[src/rtl/fu_iss_buf.sv]
// fu_iss_buf: issue buffer between reservation-station select and the execute stage.
//
// Takes at most one ready instruction per cycle from the RS into an age-ordered circular
// buffer. Each cycle it issues the oldest valid entry through a registered one-cycle pulse
// (fu_iss_vld_o). Issue is held while stall_i is high. On branch resolution, matching entries
// are squashed (recovery) or have their mask bit cleared (prediction correct).
//
// Ports:
//   clk, rst                   clock, asynchronous active-low reset
//   rs_*_i                     incoming instruction from the RS (valid, IR, FU select, dest tag,
//                              ROB index with wrap bit, branch mask, next PC)
//   buf_rdy_o                  buffer can accept an instruction this cycle
//   stall_i                    execute-stage writeback stall, sampled at the edge
//   rob_br_recovery_i          mispredict recovery: squash entries that depend on tag_fix
//   rob_br_pred_correct_i      branch resolved correct: clear tag_fix from all masks
//   rob_br_tag_fix_i           one-hot tag of the resolving branch
//   fu_iss_vld_o, fu_*_o       registered issue pulse and issued instruction fields
//   count_o                    occupied slots, holes included
//
// Optional feature: FU_ISS_BUF_BYPASS_EN. When defined, an instruction that arrives at an
// empty buffer (no valid entries) with no stall goes straight into the output register.

`ifndef FU_SEL_W
`define FU_SEL_W 3
`endif
`ifndef PRF_IDX_W
`define PRF_IDX_W 6
`endif
`ifndef ROB_IDX_W
`define ROB_IDX_W 5
`endif
`ifndef BR_MASK_W
`define BR_MASK_W 4
`endif

module fu_iss_buf #(
  parameter int unsigned DEPTH = 4,
  parameter int unsigned IDX_W = $clog2(DEPTH)
) (
  input  logic                   clk,
  input  logic                   rst,
  input  logic                   rs_vld_i,
  input  logic [31:0]            rs_IR_i,
  input  logic [`FU_SEL_W-1:0]   rs_sel_i,
  input  logic [`PRF_IDX_W-1:0]  rs_dest_tag_i,
  input  logic [`ROB_IDX_W:0]    rs_rob_idx_i,
  input  logic [`BR_MASK_W-1:0]  rs_br_mask_i,
  input  logic [63:0]            rs_npc_i,
  output logic                   buf_rdy_o,
  input  logic                   stall_i,
  input  logic                   rob_br_recovery_i,
  input  logic                   rob_br_pred_correct_i,
  input  logic [`BR_MASK_W-1:0]  rob_br_tag_fix_i,
  output logic                   fu_iss_vld_o,
  output logic [`FU_SEL_W-1:0]   fu_sel_o,
  output logic [31:0]            fu_IR_o,
  output logic [`PRF_IDX_W-1:0]  fu_dest_tag_o,
  output logic [`ROB_IDX_W:0]    fu_rob_idx_o,
  output logic [`BR_MASK_W-1:0]  fu_br_mask_o,
  output logic [63:0]            fu_npc_o,
  output logic [IDX_W:0]         count_o
);

  // Entry storage
  logic [31:0]           ir_q   [DEPTH];
  logic [`FU_SEL_W-1:0]  sel_q  [DEPTH];
  logic [`PRF_IDX_W-1:0] tag_q  [DEPTH];
  logic [`ROB_IDX_W:0]   rob_q  [DEPTH];
  logic [63:0]           npc_q  [DEPTH];
  logic [`BR_MASK_W-1:0] mask_q [DEPTH];
  logic [`BR_MASK_W-1:0] mask_d [DEPTH];
  logic [DEPTH-1:0]      vld_q, vld_d;

  logic [IDX_W:0]        head_q, head_d, tail_q, tail_d;
  logic [IDX_W:0]        count;
  logic [IDX_W-1:0]      head_idx, tail_idx, sel_idx, scan_idx;
  logic                  found, sel_kill, in_kill, enq_acc, do_issue, do_bypass, do_write;
  logic                  head_pop;
  logic [`BR_MASK_W-1:0] clr_mask, in_mask;

  // Output register
  logic                  out_vld_q, out_vld_d;
  logic [`FU_SEL_W-1:0]  out_sel_q, out_sel_d;
  logic [31:0]           out_ir_q, out_ir_d;
  logic [`PRF_IDX_W-1:0] out_tag_q, out_tag_d;
  logic [`ROB_IDX_W:0]   out_rob_q, out_rob_d;
  logic [`BR_MASK_W-1:0] out_mask_q, out_mask_d;
  logic [63:0]           out_npc_q, out_npc_d;

  assign count     = tail_q - head_q;
  assign count_o   = count;
  assign buf_rdy_o = (count != (IDX_W + 1)'(DEPTH));
  assign head_idx  = head_q[IDX_W-1:0];
  assign tail_idx  = tail_q[IDX_W-1:0];

  assign clr_mask = rob_br_pred_correct_i ? rob_br_tag_fix_i : '0;
  assign in_mask  = rs_br_mask_i & ~clr_mask;
  assign in_kill  = rob_br_recovery_i & (|(rs_br_mask_i & rob_br_tag_fix_i));
  assign enq_acc  = rs_vld_i & buf_rdy_o;

  // Oldest-first scan from head over the occupied range.
  always_comb begin
    found    = 1'b0;
    sel_idx  = '0;
    scan_idx = '0;
    for (int unsigned i = 0; i < DEPTH; i++) begin
      scan_idx = head_idx + IDX_W'(i);
      if (!found && ((IDX_W + 1)'(i) < count) && vld_q[scan_idx]) begin
        found   = 1'b1;
        sel_idx = scan_idx;
      end
    end
  end

  assign sel_kill = rob_br_recovery_i & (|(mask_q[sel_idx] & rob_br_tag_fix_i));
  assign do_issue = found & ~stall_i & ~sel_kill;

`ifdef FU_ISS_BUF_BYPASS_EN
  assign do_bypass = enq_acc & ~(|vld_q) & ~stall_i & ~in_kill;
`else
  assign do_bypass = 1'b0;
`endif
  assign do_write = enq_acc & ~do_bypass;

  // Head only retires slots already vacated in the current state, one per cycle.
  assign head_pop = (head_q != tail_q) & ~vld_q[head_idx];

  always_comb begin
    head_d = head_pop ? head_q + 1'b1 : head_q;
    tail_d = do_write ? tail_q + 1'b1 : tail_q;
  end

  always_comb begin
    vld_d = vld_q;
    for (int unsigned i = 0; i < DEPTH; i++) begin
      mask_d[i] = mask_q[i] & ~clr_mask;
      if (rob_br_recovery_i && (|(mask_q[i] & rob_br_tag_fix_i))) begin
        vld_d[i] = 1'b0;
      end
    end
    if (do_issue) begin
      vld_d[sel_idx] = 1'b0;
    end
    if (do_write) begin
      vld_d[tail_idx]  = ~in_kill;
      mask_d[tail_idx] = in_mask;
    end
  end

  // Every edge reloads vld, so a pulse never lasts more than one cycle.
  always_comb begin
    out_vld_d  = 1'b0;
    out_sel_d  = out_sel_q;
    out_ir_d   = out_ir_q;
    out_tag_d  = out_tag_q;
    out_rob_d  = out_rob_q;
    out_npc_d  = out_npc_q;
    out_mask_d = out_mask_q & ~clr_mask;
    if (do_issue) begin
      out_vld_d  = 1'b1;
      out_sel_d  = sel_q[sel_idx];
      out_ir_d   = ir_q[sel_idx];
      out_tag_d  = tag_q[sel_idx];
      out_rob_d  = rob_q[sel_idx];
      out_npc_d  = npc_q[sel_idx];
      out_mask_d = mask_q[sel_idx] & ~clr_mask;
    end else if (do_bypass) begin
      out_vld_d  = 1'b1;
      out_sel_d  = rs_sel_i;
      out_ir_d   = rs_IR_i;
      out_tag_d  = rs_dest_tag_i;
      out_rob_d  = rs_rob_idx_i;
      out_npc_d  = rs_npc_i;
      out_mask_d = in_mask;
    end
  end

  always_ff @(posedge clk or negedge rst) begin
    if (!rst) begin
      head_q     <= '0;
      tail_q     <= '0;
      vld_q      <= '0;
      out_vld_q  <= 1'b0;
      out_sel_q  <= '0;
      out_ir_q   <= '0;
      out_tag_q  <= '0;
      out_rob_q  <= '0;
      out_mask_q <= '0;
      out_npc_q  <= '0;
      for (int unsigned i = 0; i < DEPTH; i++) begin
        mask_q[i] <= '0;
      end
    end else begin
      head_q     <= head_d;
      tail_q     <= tail_d;
      vld_q      <= vld_d;
      out_vld_q  <= out_vld_d;
      out_sel_q  <= out_sel_d;
      out_ir_q   <= out_ir_d;
      out_tag_q  <= out_tag_d;
      out_rob_q  <= out_rob_d;
      out_mask_q <= out_mask_d;
      out_npc_q  <= out_npc_d;
      for (int unsigned i = 0; i < DEPTH; i++) begin
        mask_q[i] <= mask_d[i];
      end
    end
  end

  // Payload is qualified by vld_q, so it needs no reset.
  always_ff @(posedge clk) begin
    if (do_write) begin
      ir_q[tail_idx]  <= rs_IR_i;
      sel_q[tail_idx] <= rs_sel_i;
      tag_q[tail_idx] <= rs_dest_tag_i;
      rob_q[tail_idx] <= rs_rob_idx_i;
      npc_q[tail_idx] <= rs_npc_i;
    end
  end

  assign fu_iss_vld_o  = out_vld_q;
  assign fu_sel_o      = out_sel_q;
  assign fu_IR_o       = out_ir_q;
  assign fu_dest_tag_o = out_tag_q;
  assign fu_rob_idx_o  = out_rob_q;
  assign fu_br_mask_o  = out_mask_q;
  assign fu_npc_o      = out_npc_q;

endmodule

[config.mk]
export PLATFORM = asap7
export DESIGN_NAME = fu_iss_buf
export DESIGN_NICKNAME = d
export VERILOG_FILES = /design/src/rtl/fu_iss_buf.sv
export SDC_FILE = /design/constraint.sdc
export NUM_CORES = 1
export LEC_CHECK = 0
export ABC_AREA = 0
export BUFFER_PORTS_ARGS = -buffer_cell BUFx4_ASAP7_75t_R
export CAP_MARGIN = 25
export CORE_ASPECT_RATIO = 1.2
export CORE_UTILIZATION = 45
export CORNER = WC
export CTS_BUF_LIST = BUFx8_ASAP7_75t_R
export DETAILED_ROUTE_END_ITERATION = 7
export GPL_ROUTABILITY_DRIVEN = 1
export GPL_TIMING_DRIVEN = 0
export PLACE_DENSITY = 0.63
export SLEW_MARGIN = 5
export SYNTH_ARGS = -nofsm -noshare
export SYNTH_HDL_FRONTEND = slang
export SYNTH_SLANG_ARGS = --single-unit
[constraint.sdc]
# times in ps, capacitances in fF
create_clock -name clk -period 920 [get_ports clk]
set_input_delay 138 -clock clk [delete_from_list [all_inputs] [get_ports clk]]
set_output_delay 138 -clock clk [all_outputs]
set_load 2 [all_outputs]
# Word-level counts from Yosys, hierarchy flattened

Memories as Yosys holds them, arrays and structs flattened. A register that Yosys moved wholly into a read port is not among the register bits.
Index checks and enable logic that the tools add are counted.

Flip-flop bits (word level): 31
Word-level logic and storage cells: 132
Memories kept: 5
Output and inout port bits: 120
Input bits: 125
Bits in writable memories: 444

Memory list:

| memory | words | bits a word | rd ports | clocked after Yosys merged registers in | write ports | line | source |
|---|---|---|---|---|---|---|---|
| npc_q  | 4     | 64          | 1        | 1                                       | 1           | 69   | `logic [63:0] npc_q [DEPTH];` |
| ir_q   | 4     | 32          | 1        | 1                                       | 1           | 65   | `logic [31:0] ir_q [DEPTH];` |
| rob_q  | 4     | 6           | 1        | 1                                       | 1           | 68   | `` logic [`ROB_IDX_W:0] rob_q [DEPTH]; `` |
| tag_q  | 4     | 6           | 1        | 1                                       | 1           | 67   | `` logic [`PRF_IDX_W-1:0] tag_q [DEPTH]; `` |
| sel_q  | 4     | 3           | 1        | 1                                       | 1           | 66   | `` logic [`FU_SEL_W-1:0] sel_q [DEPTH]; `` |

Bitwise logic cells: 28
Add/subtract/negate cells: 6
Equal/unequal tests: 2
Reduce and logical (&&, ||, !) cells: 28
Muxes and demuxes: 39
Magnitude comparators: 15

Operators with widths:

| kind                                                | number |
|---|---|
| AND 4 bit                                           | 14 |
| 2-to-1 mux 4 bit                                    | 7 |
| OR reduction 4 bit                                  | 6 |
| < comparator 2 x 3 -> 1 bit, second input constant  | 6 |
| 2-to-1 mux 1 bit                                    | 17 |
| bitwise mux 16 bit                                  | 1 |
| 2-to-1 mux 16 bit                                   | 1 |
| logical AND 1 bit                                   | 14 |
| binary-select mux 1 bit (select 2 bit)              | 4 |
| binary-select mux 4 bit (select 2 bit)              | 1 |
| demux 4 bit (select 2 bit)                          | 1 |
| logical NOT 1 bit                                   | 8 |
| 2-to-1 mux 2 bit                                    | 4 |
| inverter 4 bit                                      | 2 |
| adder 3 x 1 -> 3 bit, second input constant         | 2 |
| AND 1 bit                                           | 6 |
| >= comparator 3 bit, second input constant          | 2 |
| < comparator 1 x 3 -> 1 bit, first input constant   | 2 |
| < comparator 2 x 3 -> 1 bit, first input constant   | 2 |
| inverter 2 -> 3 bit                                 | 2 |
| adder 2 bit, second input constant                  | 2 |
| bitwise mux 4 bit                                   | 1 |
| demux 1 bit (select 2 bit)                          | 2 |
| >= comparator 2 x 1 -> 1 bit, second input constant | 2 |
| 6 further kinds                                     | 9 |

# Depth between registers and ports, before layout

Gate-level depths: netlist of the first run.

Word-level depth: 28
Mapped depth: 18
Mapped depth without buffers: 15

# Worst setup path after synthesis of the first run

Ideal clock, no wire load.

Path kind: register -> register
Start: register head_q[0]
End: register out_ir_q[0], in the netlist fu_IR_o[0] (read register of ir_q)
Clock period less this slack: 862.8 ps
Data required time: 882.9 ps
Setup time: 37.1 ps
Stages on the path, launching flop included: 18
Path buffers: 3
Slack: 57.2 ps
Arrival: 825.6 ps
Path through: DFFASRHQNx1 INVx1 NAND2x1 FAx1 INVx1 OR3x1 OA21x2 AO221x1 AND2x2 BUFx6f AND2x4 AO21x1 AO32x1 OAI21x1 NAND2x1 BUFx6f BUFx6f AOI21x1

Cells in the longest elaborated chain, start to end: 25
Elaborated cells between the ends (all ways): 44
Classes of those cells: 4 x add/sub; 4 x order compare; 19 x mux; 6 x bitwise; 11 x reduce/logical

Ends and longest elaborated chain:

| what                                                | line | source |
|---|---|---|
| start, declared                                     | 74   | `logic [IDX_W:0] head_q, head_d, tail_q, tail_d;` |
| start signal, assigned                              | 180  | `head_q <= '0;` |
| start signal, assigned                              | 194  | `head_q <= head_d;` |
| subtractor 3 bit *                                  | 90   | `assign count = tail_q - head_q;` |
| via count_o[1]                                      | 61   | `output logic [IDX_W:0] count_o` |
| < comparator 1 x 3 -> 1 bit                         | 108  | `if (!found && ((IDX_W + 1)'(i) < count) && vld_q[scan_idx]) begin` |
| logical AND 1 bit                                   | 108  |  |
| 2-to-1 mux 1 bit                                    | 108  |  |
| logical NOT 1 bit                                   | 108  |  |
| logical AND 1 bit (2 in a row)                      | 108  |  |
| 2-to-1 mux 1 bit                                    | 108  |  |
| [... 8 more ...]                                    | --   |  |
| inverter 2 -> 3 bit (not written as such)           | 115  | `assign sel_kill = rob_br_recovery_i & (\|(mask_q[sel_idx] & rob_br_tag_fix_i));` |
| binary-select mux 4 bit (select 2 bit)              | 115  |  |
| 2-to-1 mux 4 bit (not written as such) (2 in a row) | 115  |  |
| AND 4 bit                                           | 115  |  |
| OR reduction 4 bit                                  | 115  |  |
| AND 1 bit                                           | 115  |  |
| inverter 1 bit                                      | 116  | `assign do_issue = found & ~stall_i & ~sel_kill;` |
| AND 1 bit                                           | 116  |  |
| end, declared                                       | 84   | `logic [31:0] out_ir_q, out_ir_d;` |

Mark *: on every way through the listed nets, which the timed path passes. The rest lies on a longest branch. The select of a mux whose other input is x is not followed.
A chain may end at the register's enable or synchronous reset.

# Final worst setup path of the first run

Start: register head_q[0]
End: register out_ir_q[0], in the netlist fu_IR_o[0] (read register of ir_q)

Cells in the longest elaborated chain, start to end: 25
Elaborated cells between the ends (all ways): 44
Classes of those cells: 4 x add/sub; 4 x order compare; 19 x mux; 6 x bitwise; 11 x reduce/logical

Ends and longest elaborated chain:

| what                                                                       | line |
|---|---|
| subtractor 3 bit or binary-select mux 1 bit (select 2 bit) (tied branches) | 90, 108 |
| < comparator 1 x 3 -> 1 bit or 2-to-1 mux 1 bit (tied branches)            | 108 |
| logical AND 1 bit                                                          | 108 |
| 2-to-1 mux 1 bit                                                           | 108 |
| logical NOT 1 bit                                                          | 108 |
| logical AND 1 bit (2 in a row)                                             | 108 |
| 2-to-1 mux 1 bit                                                           | 108 |
| logical NOT 1 bit                                                          | 108 |
| [... 7 more ...]                                                           | -- |
| inverter 2 -> 3 bit (not written as such)                                  | 115 |
| binary-select mux 4 bit (select 2 bit)                                     | 115 |
| 2-to-1 mux 4 bit (not written as such) (2 in a row)                        | 115 |
| AND 4 bit                                                                  | 115 |
| OR reduction 4 bit                                                         | 115 |
| AND 1 bit                                                                  | 115 |
| inverter 1 bit                                                             | 116 |
| AND 1 bit                                                                  | 116 |

Several ways; a longest one is shown, not always the timed one. The select of a mux whose other input is x is not followed.

==> results of run 1 <==
## worst register-to-register path, stage by stage (launching register included)
cell and delay [ps]:
DFFASRHQNx1 98, INVx2 35, NAND2x1 33, FAx1 76, INVx1 39, OR3x1 58, OA21x2 39, AO221x1 48
AND2x2 36, NAND2x1 81, BUFx2 95, BUFx2 80, AO21x1 46, AND2x2 31, AO21x1 33, AND3x1 46
AOI21x1 16
## routing by layer
layer / part of all wire [%] / wire length [um] / vias up / global-route usage [%]
M7: 0 / 0 / - / 0
M6: 0.11 / 13 / 0 / 0
M5: 4.2 / 496 / 2 / 4.140
M4: 11 / 1313 / 333 / 3.622
M3: 50 / 5945 / 2218 / 30.04
M2: 34 / 4049 / 16450 / 30.61
M1: - / - / 10650 / -
## area by class of cell
cell class / count / area share, %
tap: 296 / 1.931
timing repair buffer: 254 / 5.932
buffer: 264 / 4.813
clock inverter: 46 / 0.5153
inverter: 141 / 1.393
clock buffer: 83 / 3.248
sequential: 586 / 41.00
multi-input combinational: 1944 / 39.78
tie: 142 / 1.389
## logic make-up after synthesis
logic type / count (synthesis) / synth area share, %
AO/OA/AOI/OAI: 971 / 23.59
XOR/XNOR: 8 / 0.3301
adder cells (fa/ha/maj): 1 / 0.05251
buffers and inverters: 405 / 7.093
flip-flops: 586 / 47.16
other: 1 / 0.01125
AND/OR/NAND/NOR: 964 / 21.76
## through the flow
stage / util (%) / worst slack [ps] / instance area (um^2)
2_1_floorplan: - / 57.23 / 394.9
3_3_place_gp: 50.20 / -71.13 / 428.4
3_5_place_dp: 50.31 / -70.41 / 429.4
4_1_cts: 52.33 / 0.7196 / 446.5
5_1_grt: 52.39 / -0.3387 / 447.1
6_report: 52.39 / 21.40 / 447.1
## what timing repair did
| item | in CTS | in global routing |
|---|---|---|
| gates cloned | 0 | 1 |
| endpoints found under the setup margin | 119 | 101 |
| setup buffers | 2 | 4 |
| pin swaps | 1 | 2 |
| hold buffers | 0 | 1 |
| hold endpoints to repair | 0 | 3 |
| gates resized for setup | 5 | 2 |
## final timing paths
kind	endpoint	startpoint	slack, ps	cells past startpoint
min in group clk	npc_q[0][63]$_DFFE_PP_	rs_npc_i[63]	54	2
hold / removal	fu_npc_o[5]$_DFFE_PN0P_	rst	32	2
max in group asynchronous	fu_IR_o[13]$_DFFE_PN0P_	rst	744	3
hold reg to reg	fu_npc_o[5]$_DFFE_PN0P_	fu_npc_o[5]$_DFFE_PN0P_	84	1
setup reg to reg	fu_IR_o[0]$_DFFE_PN0P_	head_q[0]$_DFFE_PN0P_	21	16
setup / recovery	fu_IR_o[0]$_DFFE_PN0P_	head_q[0]$_DFFE_PN0P_	21	16
## flip-flops by register name, indices dropped and copies added (netlist names), 12 cells and up
register,cells
fu_IR_o,32
fu_npc_o,64
ir_q,128
mask_q,16
npc_q,256
rob_q,24
sel_q,12
tag_q,24
## synthesized netlist by cell type (all sizes together), types with 12 or more instances
cell	number	area, um^2
AND2	122	10.73
AND3	335	29.31
AO21	786	68.76
AOI21	111	12.95
BUF	264	21.39
DFFASRHQN	142	53.83
DFFHQN	444	129.5
INV	141	6.182
NAND2	27	2.362
NOR2	446	39.02
OA211	26	3.033
OR2	12	1.050
OR3	14	1.225
==> results.md, run 1 <==
* Status: finished clean
* CP cell instances: INVx2 -> NAND2x1 -> FAx1 -> INVx1 -> OR3x1 -> OA21x2 -> AO221x1 -> AND2x2 -> NAND2x1 -> BUFx2 -> BUFx2 -> AO21x1 -> AND2x2 -> AO21x1 -> AND3x1 -> AOI21x1
* Post-route ant nets at 0
* Synthesized instance count at 2,936
* Delay-heaviest family, CP: simple AND/OR/NAND/NOR gates
* Crit Path Max Fanout at 10
* CP arrival at 1017 ps
* CTS tree: built
* Crit. End Element: flop
* Async S/R FF share, synth at 24.23%
* Area of the multi-input gates at 177.8 um^2
* Min Hold Slack at 32.35 ps
* Largest net degree at the start of global routing at 62
* Yosys reg bits at 586
* Fraction of layout cells with a size suffix above 1 at 23.27%
* Core box area at 853.3 um^2
* Antenna cell count at 0
* Sequential cell area at 183.3 um^2
* HP Class: in2async
* Post-synth cell types at 37
* Inst Count DP at 3,619
* Drt pass-1 iters at 4
* Max cap viols at 0
* Standard-cell row count at 118
* CP Launch Type: flop
* WS Path Type: reg2reg
* Min Clock Period, post-route at 898.6 ps
* DR WL/cell at 3.146 um
* Setup TNS at 0 ps
* Via density at 7.896
* Drt total wl at 11.82 mm
* Post-synthesis sequential area ratio at 47.16%
* WP buf/inv at 4
* Final Cycle Share at 97.67%
* H-tree depth at 3
* FMAX at 1113 MHz
* Clock Sinks at 586
* Top_reg_cell synth: DFFHQNx1
* Clock latency on the worst-skew pair at 132 ps
* GRT Total Usage at 14.06%
* Initial Utilization at 45.55%
* Final net count at 3,532
* Finished Layout Cells at 3,756
* I/O Buffers at 244
* # DRC at 0
* Dpl hpwl at 8.285 mm
* Yosys warning count at 1
* Mapped cell area at 388.7 um^2
* Final setup vio count at 0
* CTS buffer count at 73
* Pins Over Slew Limit at 0
* Fillers at 4,496
* Synth-to-Final Area Change at 15.02%
* Max stage delay cell, worst path: DFFASRHQNx1
* Total gr overflow at 0
* Clk pin slew, worst setup/hold paths at 23 ps
* Unrepaired setup endpoints after global routing: true
* Final Hold Viols at 0
* CP required at 1039 ps
* Via Count at 29,660
* Slew Limit Headroom at 45.04%
* Die area at 985.8 um^2
* CP peak stage delay at 98 ps
* Worst Tran Pin Value at 175.9 ps
* Clk buf depth at 3
* Synth Area per Inst at 0.1324 um^2
* First-pass GRT wire length at 16.62 mm
* Commonest non-fill, non-tap cell in the layout: AO21x1
* Vias in the first global route at 26,660
* Root Buffer: BUFx8
* Starting DRC count in detailed routing at 687
* Global placement routability congestion at 0.6065
* DIE HEIGHT at 34.20 um
* Die W at 28.83 um
* Clock skew at 8.863 ps
* Most frequent cells in the layout: 786 x AO21x1, 446 x NOR2x1, 444 x DFFHQNx1
* I/O Pins at 245
Power of run 1 is not shown: default switching activity piles up to over one toggle a cycle in this logic, so the estimate is an artifact.
==> run 2, diff against run 1 <==
--- a/config.mk
+++ b/config.mk
@@ -5,7 +5,6 @@
 export SDC_FILE = /design/constraint.sdc
 export NUM_CORES = 1
 export LEC_CHECK = 0
-export ABC_AREA = 0
 export BUFFER_PORTS_ARGS = -buffer_cell BUFx4_ASAP7_75t_R
 export CAP_MARGIN = 25
 export CORE_ASPECT_RATIO = 1.2
@@ -15,7 +14,7 @@
 export DETAILED_ROUTE_END_ITERATION = 7
 export GPL_ROUTABILITY_DRIVEN = 1
 export GPL_TIMING_DRIVEN = 0
-export PLACE_DENSITY = 0.63
+export SETUP_SLACK_MARGIN = 40.0
 export SLEW_MARGIN = 5
 export SYNTH_ARGS = -nofsm -noshare
 export SYNTH_HDL_FRONTEND = slang
==> run 2 against run 1 <==
Net effect: register-to-register slack gained 26 ps; sequential share of layout area fell by 0.49 points; design area rose by 1.2%; setup slack better by 26 ps; first-iteration DRC count is 6.6% lower; cell count increased by 0.72%; routed wire length increased by 0.25%; clock-buffer cell count rose by 15; clock skew grew 0.36 ps; worst hold slack got worse by 1.8 ps; critical path type unchanged; highest routed layer is now M7.
==> results.md, run 2 (synthesized netlist as in run 1, its figures left out) <==
* Worst Tran Pin Value at 188.9 ps (+12.98 ps)
* CTS tree: built
* Crit Path Max Fanout at 7 (-3)
* CP arrival at 993 ps (-25 ps)
* Clock Sinks at 586 (unchanged)
* Vias in the first global route at 26,560 (-0.35%)
* Core box area at 853.3 um^2 (unchanged)
* Post-route ant nets at 0 (unchanged)
* Top reg by flops: npc_q
* Starting DRC count in detailed routing at 642 (-6.6%)
* Reg2Reg Launch Point: head_q[0]$_DFFE_PN0P_
* Crit. End Element: flop
* Dpl hpwl at 8.263 mm (-0.26%)
* Pins Over Slew Limit at 0 (unchanged)
* Status: finished clean
* FMAX at 1146 MHz (+3.0%)
* Clock skew at 9.222 ps (+0.3587 ps)
* Via density at 7.838 (-0.73%)
* Min Clock Period, post-route at 872.7 ps (-25.89 ps)
* Final setup vio count at 0 (unchanged)
* HP Class: in2async
* R2R Setup Slk at 47 ps (+26 ps)
* Fraction of layout cells with a size suffix above 1 at 24.12% (+0.85 points)
* Antenna cell count at 0 (unchanged)
* Synth-to-Final Area Change at 16.41%
* Largest net degree at the start of global routing at 63 (+1.6%)
* Initial Utilization at 45.55% (unchanged)
* Total gr overflow at 0 (unchanged)
* CP required at 1040 ps (about the same)
* Die W at 28.83 um (unchanged)
* Root Buffer: BUFx8
* Drt total wl at 11.85 mm (+0.25%)
* Final Cycle Share at 94.86% (-2.8 points)
* I/O Buffers at 244 (unchanged)
* Max cap viols at 0 (unchanged)
* R2R cell count at 19 (+3)
* Crit path to: fu_dest_tag_o[5]$_DFFE_PN0P_
* Clk buf depth at 3 (unchanged)
* Commonest non-fill, non-tap cell in the layout: AO21x1
* # DRC at 0 (unchanged)
* H-tree depth at 3 (unchanged)
* Drt pass-1 iters at 4 (unchanged)
* CP Launch Type: flop
* First-pass GRT wire length at 16.61 mm (-0.10%)
* GRT Total Usage at 14.07% (about the same)
* CP startpoint: head_q[0]$_DFFE_PN0P_
* Unrepaired setup endpoints after global routing: true
* Via Count at 29,650 (-0.017%)
* Final Hold Viols at 0 (unchanged)
* Clock latency on the worst-skew pair at 132 ps (about the same)
* Most frequent cells in the layout: 786 x AO21x1, 446 x NOR2x1, 444 x DFFHQNx1
* DR WL/cell at 3.132 um (-0.46%)
* Global placement routability congestion at 0.6114 (+0.81%)
* RR Endpoint: fu_dest_tag_o[5]$_DFFE_PN0P_
* Die area at 985.8 um^2 (unchanged)
* I/O Pins at 245 (unchanged)
* Final net count at 3,555 (+0.65%)
* Slew Limit Headroom at 40.98% (-4.1 points)
* Util after Layout at 53.03% (+0.63 points)
* DIE HEIGHT at 34.20 um (unchanged)
* Standard-cell row count at 118 (unchanged)
* CTS buffer count at 74 (+1.4%)
* Max FFs per register at 256 (unchanged)
* WS Path Type: reg2reg
* Clk pin slew, worst setup/hold paths at 22 ps (about the same)
run 2: cell count changes in the layout (fill, tap and decap cells not counted), sizes merged:
cell and delta:
BUF +37, INV -10
run 2: layout make-up:
type / count / area, um^2
Fill cell: 4607 / 400.8
Sequential cell: 586 / 183.3
Multi-Input combinational cell: 1944 / 178.0
Timing Repair Buffer: 276 / 29.01
Buffer: 264 / 22.12
Clock buffer: 98 / 17.15
Tap cell: 296 / 8.631
Inverter: 141 / 6.240
Tie cell: 142 / 6.211
Clock inverter: 36 / 1.793
run 2: worst max-delay path: stages (launching register included):
cell         delay [ps]
DFFASRHQNx1         105
INVx2                28
NAND2x2              17
FAx1                 72
INVx1                37
OR3x1                60
OA21x2               41
AO221x1              52
AND2x4               36
BUFx12f              30
AND2x4               36
AO21x1               43
AO32x1               55
OAI21x1              42
BUFx6f               45
BUFx6f               29
BUFx12f              27
BUFx12f              33
AND3x1               40
AOI21x1              17
run 2: routing by layer:
layer / GRT usage (%) / part of all wire, % / routed length, um / up-vias
M6: 0.006270 / 0.017 / 2 / 2
M3: 29.11 / 49 / 5787 / 2154
M4: 3.540 / 10 / 1235 / 318
M1: - / - / - / 10700
M7: 0.1309 / 0.10 / 12 / -
M2: 31.68 / 36 / 4273 / 16470
M5: 4.278 / 4.5 / 535 / 8
run 2: worst min-delay path by stage:
stage	from	end	slack, ps	depth (start not counted)
finish	rst	fu_npc_o[5]$_DFFE_PN0P_	31	2
floorplan	fu_IR_o[0]$_DFFE_PN0P_	fu_IR_o[0]$_DFFE_PN0P_	81	1
global route	rst	fu_npc_o[5]$_DFFE_PN0P_	22	2
global placement	fu_npc_o[33]$_DFFE_PN0P_	fu_npc_o[33]$_DFFE_PN0P_	84	1
detailed placement	fu_npc_o[32]$_DFFE_PN0P_	fu_npc_o[32]$_DFFE_PN0P_	85	1
CTS	rst	fu_npc_o[6]$_DFFE_PN0P_	0.8	1
run 2: what timing repair did:
action | in CTS | in global routing
endpoints found under the setup margin | 120 | 117
hold buffers | 0 | 1
pin swaps | 3 | 6
setup buffers | 13 | 11
hold endpoints to repair | 0 | 3
resized for setup | 11 | 32
cloned | 1 | 4
run 2: metrics by stage:
stage          setup slack [ps]  area [um^2]  cells  hold WS, ps  TNS [ps]
2_1_floorplan             57.23        394.9   3077        80.91         0
3_3_place_gp             -94.12        428.4   3617        84.01     -8567
3_5_place_dp             -93.37        429.4   3619        84.69     -8431
4_1_cts                   40.35        449.8   3767       0.7685         0
5_1_grt                   20.09        452.5   3783        22.25         0
6_report                  47.29        452.5   3783        30.55         0
Power of run 2 is left out for the same reason.
==> run 3, diff against run 2 <==
--- a/config.mk
+++ b/config.mk
@@ -5,6 +5,7 @@
 export SDC_FILE = /design/constraint.sdc
 export NUM_CORES = 1
 export LEC_CHECK = 0
+export ABC_AREA = 1
 export BUFFER_PORTS_ARGS = -buffer_cell BUFx4_ASAP7_75t_R
 export CAP_MARGIN = 25
 export CORE_ASPECT_RATIO = 1.2
@@ -13,7 +14,6 @@
 export CTS_BUF_LIST = BUFx8_ASAP7_75t_R
 export DETAILED_ROUTE_END_ITERATION = 7
 export GPL_ROUTABILITY_DRIVEN = 1
-export GPL_TIMING_DRIVEN = 0
 export SETUP_SLACK_MARGIN = 40.0
 export SLEW_MARGIN = 5
 export SYNTH_ARGS = -nofsm -noshare
==> run 3 against run 2 <==
Net effect: non-clock buffer count down 183; critical path depth up 2; sequential share of layout area up 2.1 points; area after synthesis down 2.7%; routed wire length down 23%; worst hold slack worse by 14 ps; critical endpoint is now fu_dest_tag_o[3]$_DFFE_PN0P_; global-route usage down 2.9 points; setup slack better by 17 ps; flip-flop and latch count unchanged; via count down 14%; critical path type unchanged.
==> results.md, run 3 <==
* FMAX at 1169 MHz (+2.0%)
* Pins Over Slew Limit at 0 (unchanged)
* WL M2 at 3.525 mm (-18%)
* Root Buffer: BUFx8
* H-tree depth at 3 (unchanged)
* Compound-gate portion of the synthesized area at 27.85% (+4.3 points)
* Setup TNS at 0 ps (unchanged)
* Async S/R FF share, synth at 24.23% (unchanged)
* Fillers at 4,248 (-7.8%)
* Drt total wl at 9.110 mm (-23%)
* Dpl ws at 3.884 ps (+97.25 ps)
* Top-area cell type share of the netlist area at 34.23% (+0.92 points)
* Core box area at 834.2 um^2 (-2.2%)
* Top_reg_cell synth: DFFHQNx1
* Main combinational cell family by area after synthesis: compound AO/OA/AOI/OAI gates
* Crit Path Max Fanout at 21 (+14)
* Total gr overflow at 0 (unchanged)
* Die area at 960.9 um^2 (-2.5%)
* Ranking of synthesized cells by area: DFFHQNx1 34%, DFFASRHQNx1 14%, NOR2x1 11%, AO21x1 11%, OAI21x1 8.1%
* Clock latency on the worst-skew pair at 132 ps (about the same)
* CTS tree: built
* Yosys top cell by area: DFFHQNx1
* Top post-synthesis cells by count: 473 x NOR2x1, 454 x AO21x1, 444 x DFFHQNx1
* Yosys warning count at 1 (unchanged)
* Final setup vio count at 0 (unchanged)
* Die W at 28.47 um (-1.3%)
* Global placement routability congestion at 0.5639 (-7.8%)
* Initial Utilization at 45.34% (-0.21 points)
* Crit. End Element: flop
* RR Endpoint: fu_dest_tag_o[3]$_DFFE_PN0P_
* Post-synthesis xor/xnor area fraction at 0.4279% (+0.098 points)
* Synthesized instance count at 2,654 (-9.6%)
* Worst setup margin at 64.48 ps (+17.19 ps)
* Via density at 7.570 (-3.4%)
* Commonest non-fill, non-tap cell in the layout: NOR2x1
* Slew Limit Headroom at 19.48% (-21 points)
* Most frequent cells in the layout: 473 x NOR2x1, 454 x AO21x1, 444 x DFFHQNx1
* Worst Tran Pin Value at 257.7 ps (+68.80 ps)
* Post-synthesis sequential area ratio at 48.46% (+1.3 points)
* Most common cell in the netlist: NOR2x1
* Starting DRC count in detailed routing at 511 (-20%)
* Delay-heaviest family, CP: buffers and inverters
* Yosys reg bits at 586 (unchanged)
* Top reg by flops: npc_q
* M4 WL at 848 um (-31%)
* M3 WL post-DR at 4.428 mm (-23%)
* DR WL/cell at 2.698 um (-14%)
* Max cap viols at 0 (unchanged)
* WP buf/inv at 8 (+1)
* Fraction of layout cells with a size suffix above 1 at 23.87% (-0.25 points)
* Final net count at 3,148 (-11%)
* CTS buffer count at 73 (-1.4%)
* WS Path Type: reg2reg
* Clock skew at 8.933 ps (-0.2887 ps)
* Dpl hpwl at 6.015 mm (-27%)
* Max stage delay cell, worst path: DFFASRHQNx1
* Mapped cell area at 378.2 um^2 (-2.7%)
* # DRC at 0 (unchanged)
* Post-synthesis adder-cell area fraction at 0.05397% (+0.0015 points)
* Reg2Reg Launch Point: head_q[0]$_DFFE_PN0P_
* Vias in the first global route at 23,510 (-11%)
* Final Cycle Share at 92.99% (-1.9 points)
* Final Hold Viols at 0 (unchanged)
* CP peak stage delay at 115 ps (+10 ps)
* R2R cell count at 21 (+2)
* Unrepaired setup endpoints after global routing: true
* Post-synthesis simple-gate area fraction at 16.09% (-5.7 points)
* Post-route ant nets at 0 (unchanged)
* Synth-to-Final Area Change at 13.75%
* CP arrival at 952 ps (-40 ps)
* R2R Setup Slk at 64 ps (+17 ps)
* Min Clock Period, post-route at 855.5 ps (-17.19 ps)
* Sequential cell area at 183.3 um^2 (unchanged)
* GRT Total Usage at 11.20% (-2.9 points)
* Max FFs per register at 256 (unchanged)
* Drt pass-1 iters at 6 (+2)
* CP Launch Type: flop
* Clk buf depth at 3 (unchanged)
* Standard-cell row count at 117 (-0.85%)
* CP cell instances: INVx5 -> NAND2x1 -> FAx1 -> BUFx2 -> NOR2x1 -> INVx1 -> AOI21x1 -> INVx2 -> BUFx3 -> NOR2x1 -> AOI21x1 -> NAND2x2 -> BUFx4f -> AOI21x1 -> OAI21x1 -> NAND2x1 -> OAI21x1 -> NAND2x2 -> BUFx6f -> BUFx10 -> OAI21x1
* DIE HEIGHT at 33.76 um (-1.3%)
* Status: finished clean
* Via Count at 25,560 (-14%)
* Clock Sinks at 586 (unchanged)
* Largest net degree at the start of global routing at 73 (+16%)
* Post-synth cell types at 33 (-11%)
* Area of the multi-input gates at 168.1 um^2 (-5.6%)
* Antenna cell count at 0 (unchanged)
* CP required at 1017 ps (-23 ps)
* Clk pin slew, worst setup/hold paths at 23 ps (+2 ps)
* I/O Buffers at 244 (unchanged)
* HP Class: in2async
* Synth Area per Inst at 0.1425 um^2 (+7.6%)
* I/O Pins at 245 (unchanged)
* First-pass GRT wire length at 13.60 mm (-18%)
-- run 3: worst max path at each step --
stage / startpoint / end / slack, ps / cells after the start
2_1_floorplan: tail_q[0]$_DFFE_PN0P_ / fu_IR_o[0]$_DFFE_PN0P_ / 10 / 19
3_3_place_gp: head_q[0]$_DFFE_PN0P_ / fu_rob_idx_o[1]$_DFFE_PN0P_ / 14 / 19
5_1_grt: head_q[0]$_DFFE_PN0P_ / fu_rob_idx_o[1]$_DFFE_PN0P_ / 32 / 21
4_1_cts: head_q[0]$_DFFE_PN0P_ / fu_npc_o[45]$_DFFE_PN0P_ / 44 / 16
3_5_place_dp: head_q[0]$_DFFE_PN0P_ / fu_rob_idx_o[3]$_DFFE_PN0P_ / 4 / 19
6_report: head_q[0]$_DFFE_PN0P_ / fu_dest_tag_o[3]$_DFFE_PN0P_ / 64 / 21
-- run 3: layout make-up --
type | instances | area share, %
Inverter | 184 | 1.955
Multi-Input combinational cell | 1677 | 39.07
Tap cell | 293 | 1.986
Clock buffer | 93 | 3.782
Sequential cell | 586 | 42.61
Timing Repair inverter | 1 | 0.01356
Clock inverter | 43 | 0.5355
Timing Repair Buffer | 357 | 8.612
Tie cell | 142 | 1.444
-- run 3: repair_timing --
item | in CTS | in global routing
pin swaps | 2 | 5
hold buffers | 0 | 0
endpoints found under the setup margin | 110 | 110
setup buffers | 5 | 16
cloned | 1 | 2
gates resized for setup | 1 | 14
-- run 3: kinds of logic after synthesis --
| kind of cell | after synthesis |
|---|---|
| AOI/OAI and AO/OA | 988 |
| xor gates and xnor gates | 10 |
| adders and majority gates | 1 |
| buffers and inverters | 390 |
| DFF | 586 |
| other | 1 |
| and+or+nand+nor | 678 |
-- run 3: metrics by stage --
step | area [um^2] | hold WS [ps] | std cells | util [%]
final | 430.2 | 16.16 | 3376 | 51.57
after floorplan | 384.4 | 102.2 | 2795 | -
after CTS | 428.2 | 10.10 | 3358 | 51.33
after detailed placement | 409.0 | 95.65 | 3216 | 49.03
after global placement | 409.0 | 95.20 | 3216 | 49.03
after global routing | 430.2 | 7.180 | 3376 | 51.57
-- run 3: per-layer routing --
layer  GRT usage (%)  vias to the layer above  part of all wire, %
M2             26.26                    14360                   39
M4             2.937                      261                  9.3
M3             22.64                     1357                   49
M7                 0                        -                    0
M6                 0                        0                    0
M5             2.953                        2                  3.4
M1                 -                     9574                    -
Power of run 3 is left out for the same reason.
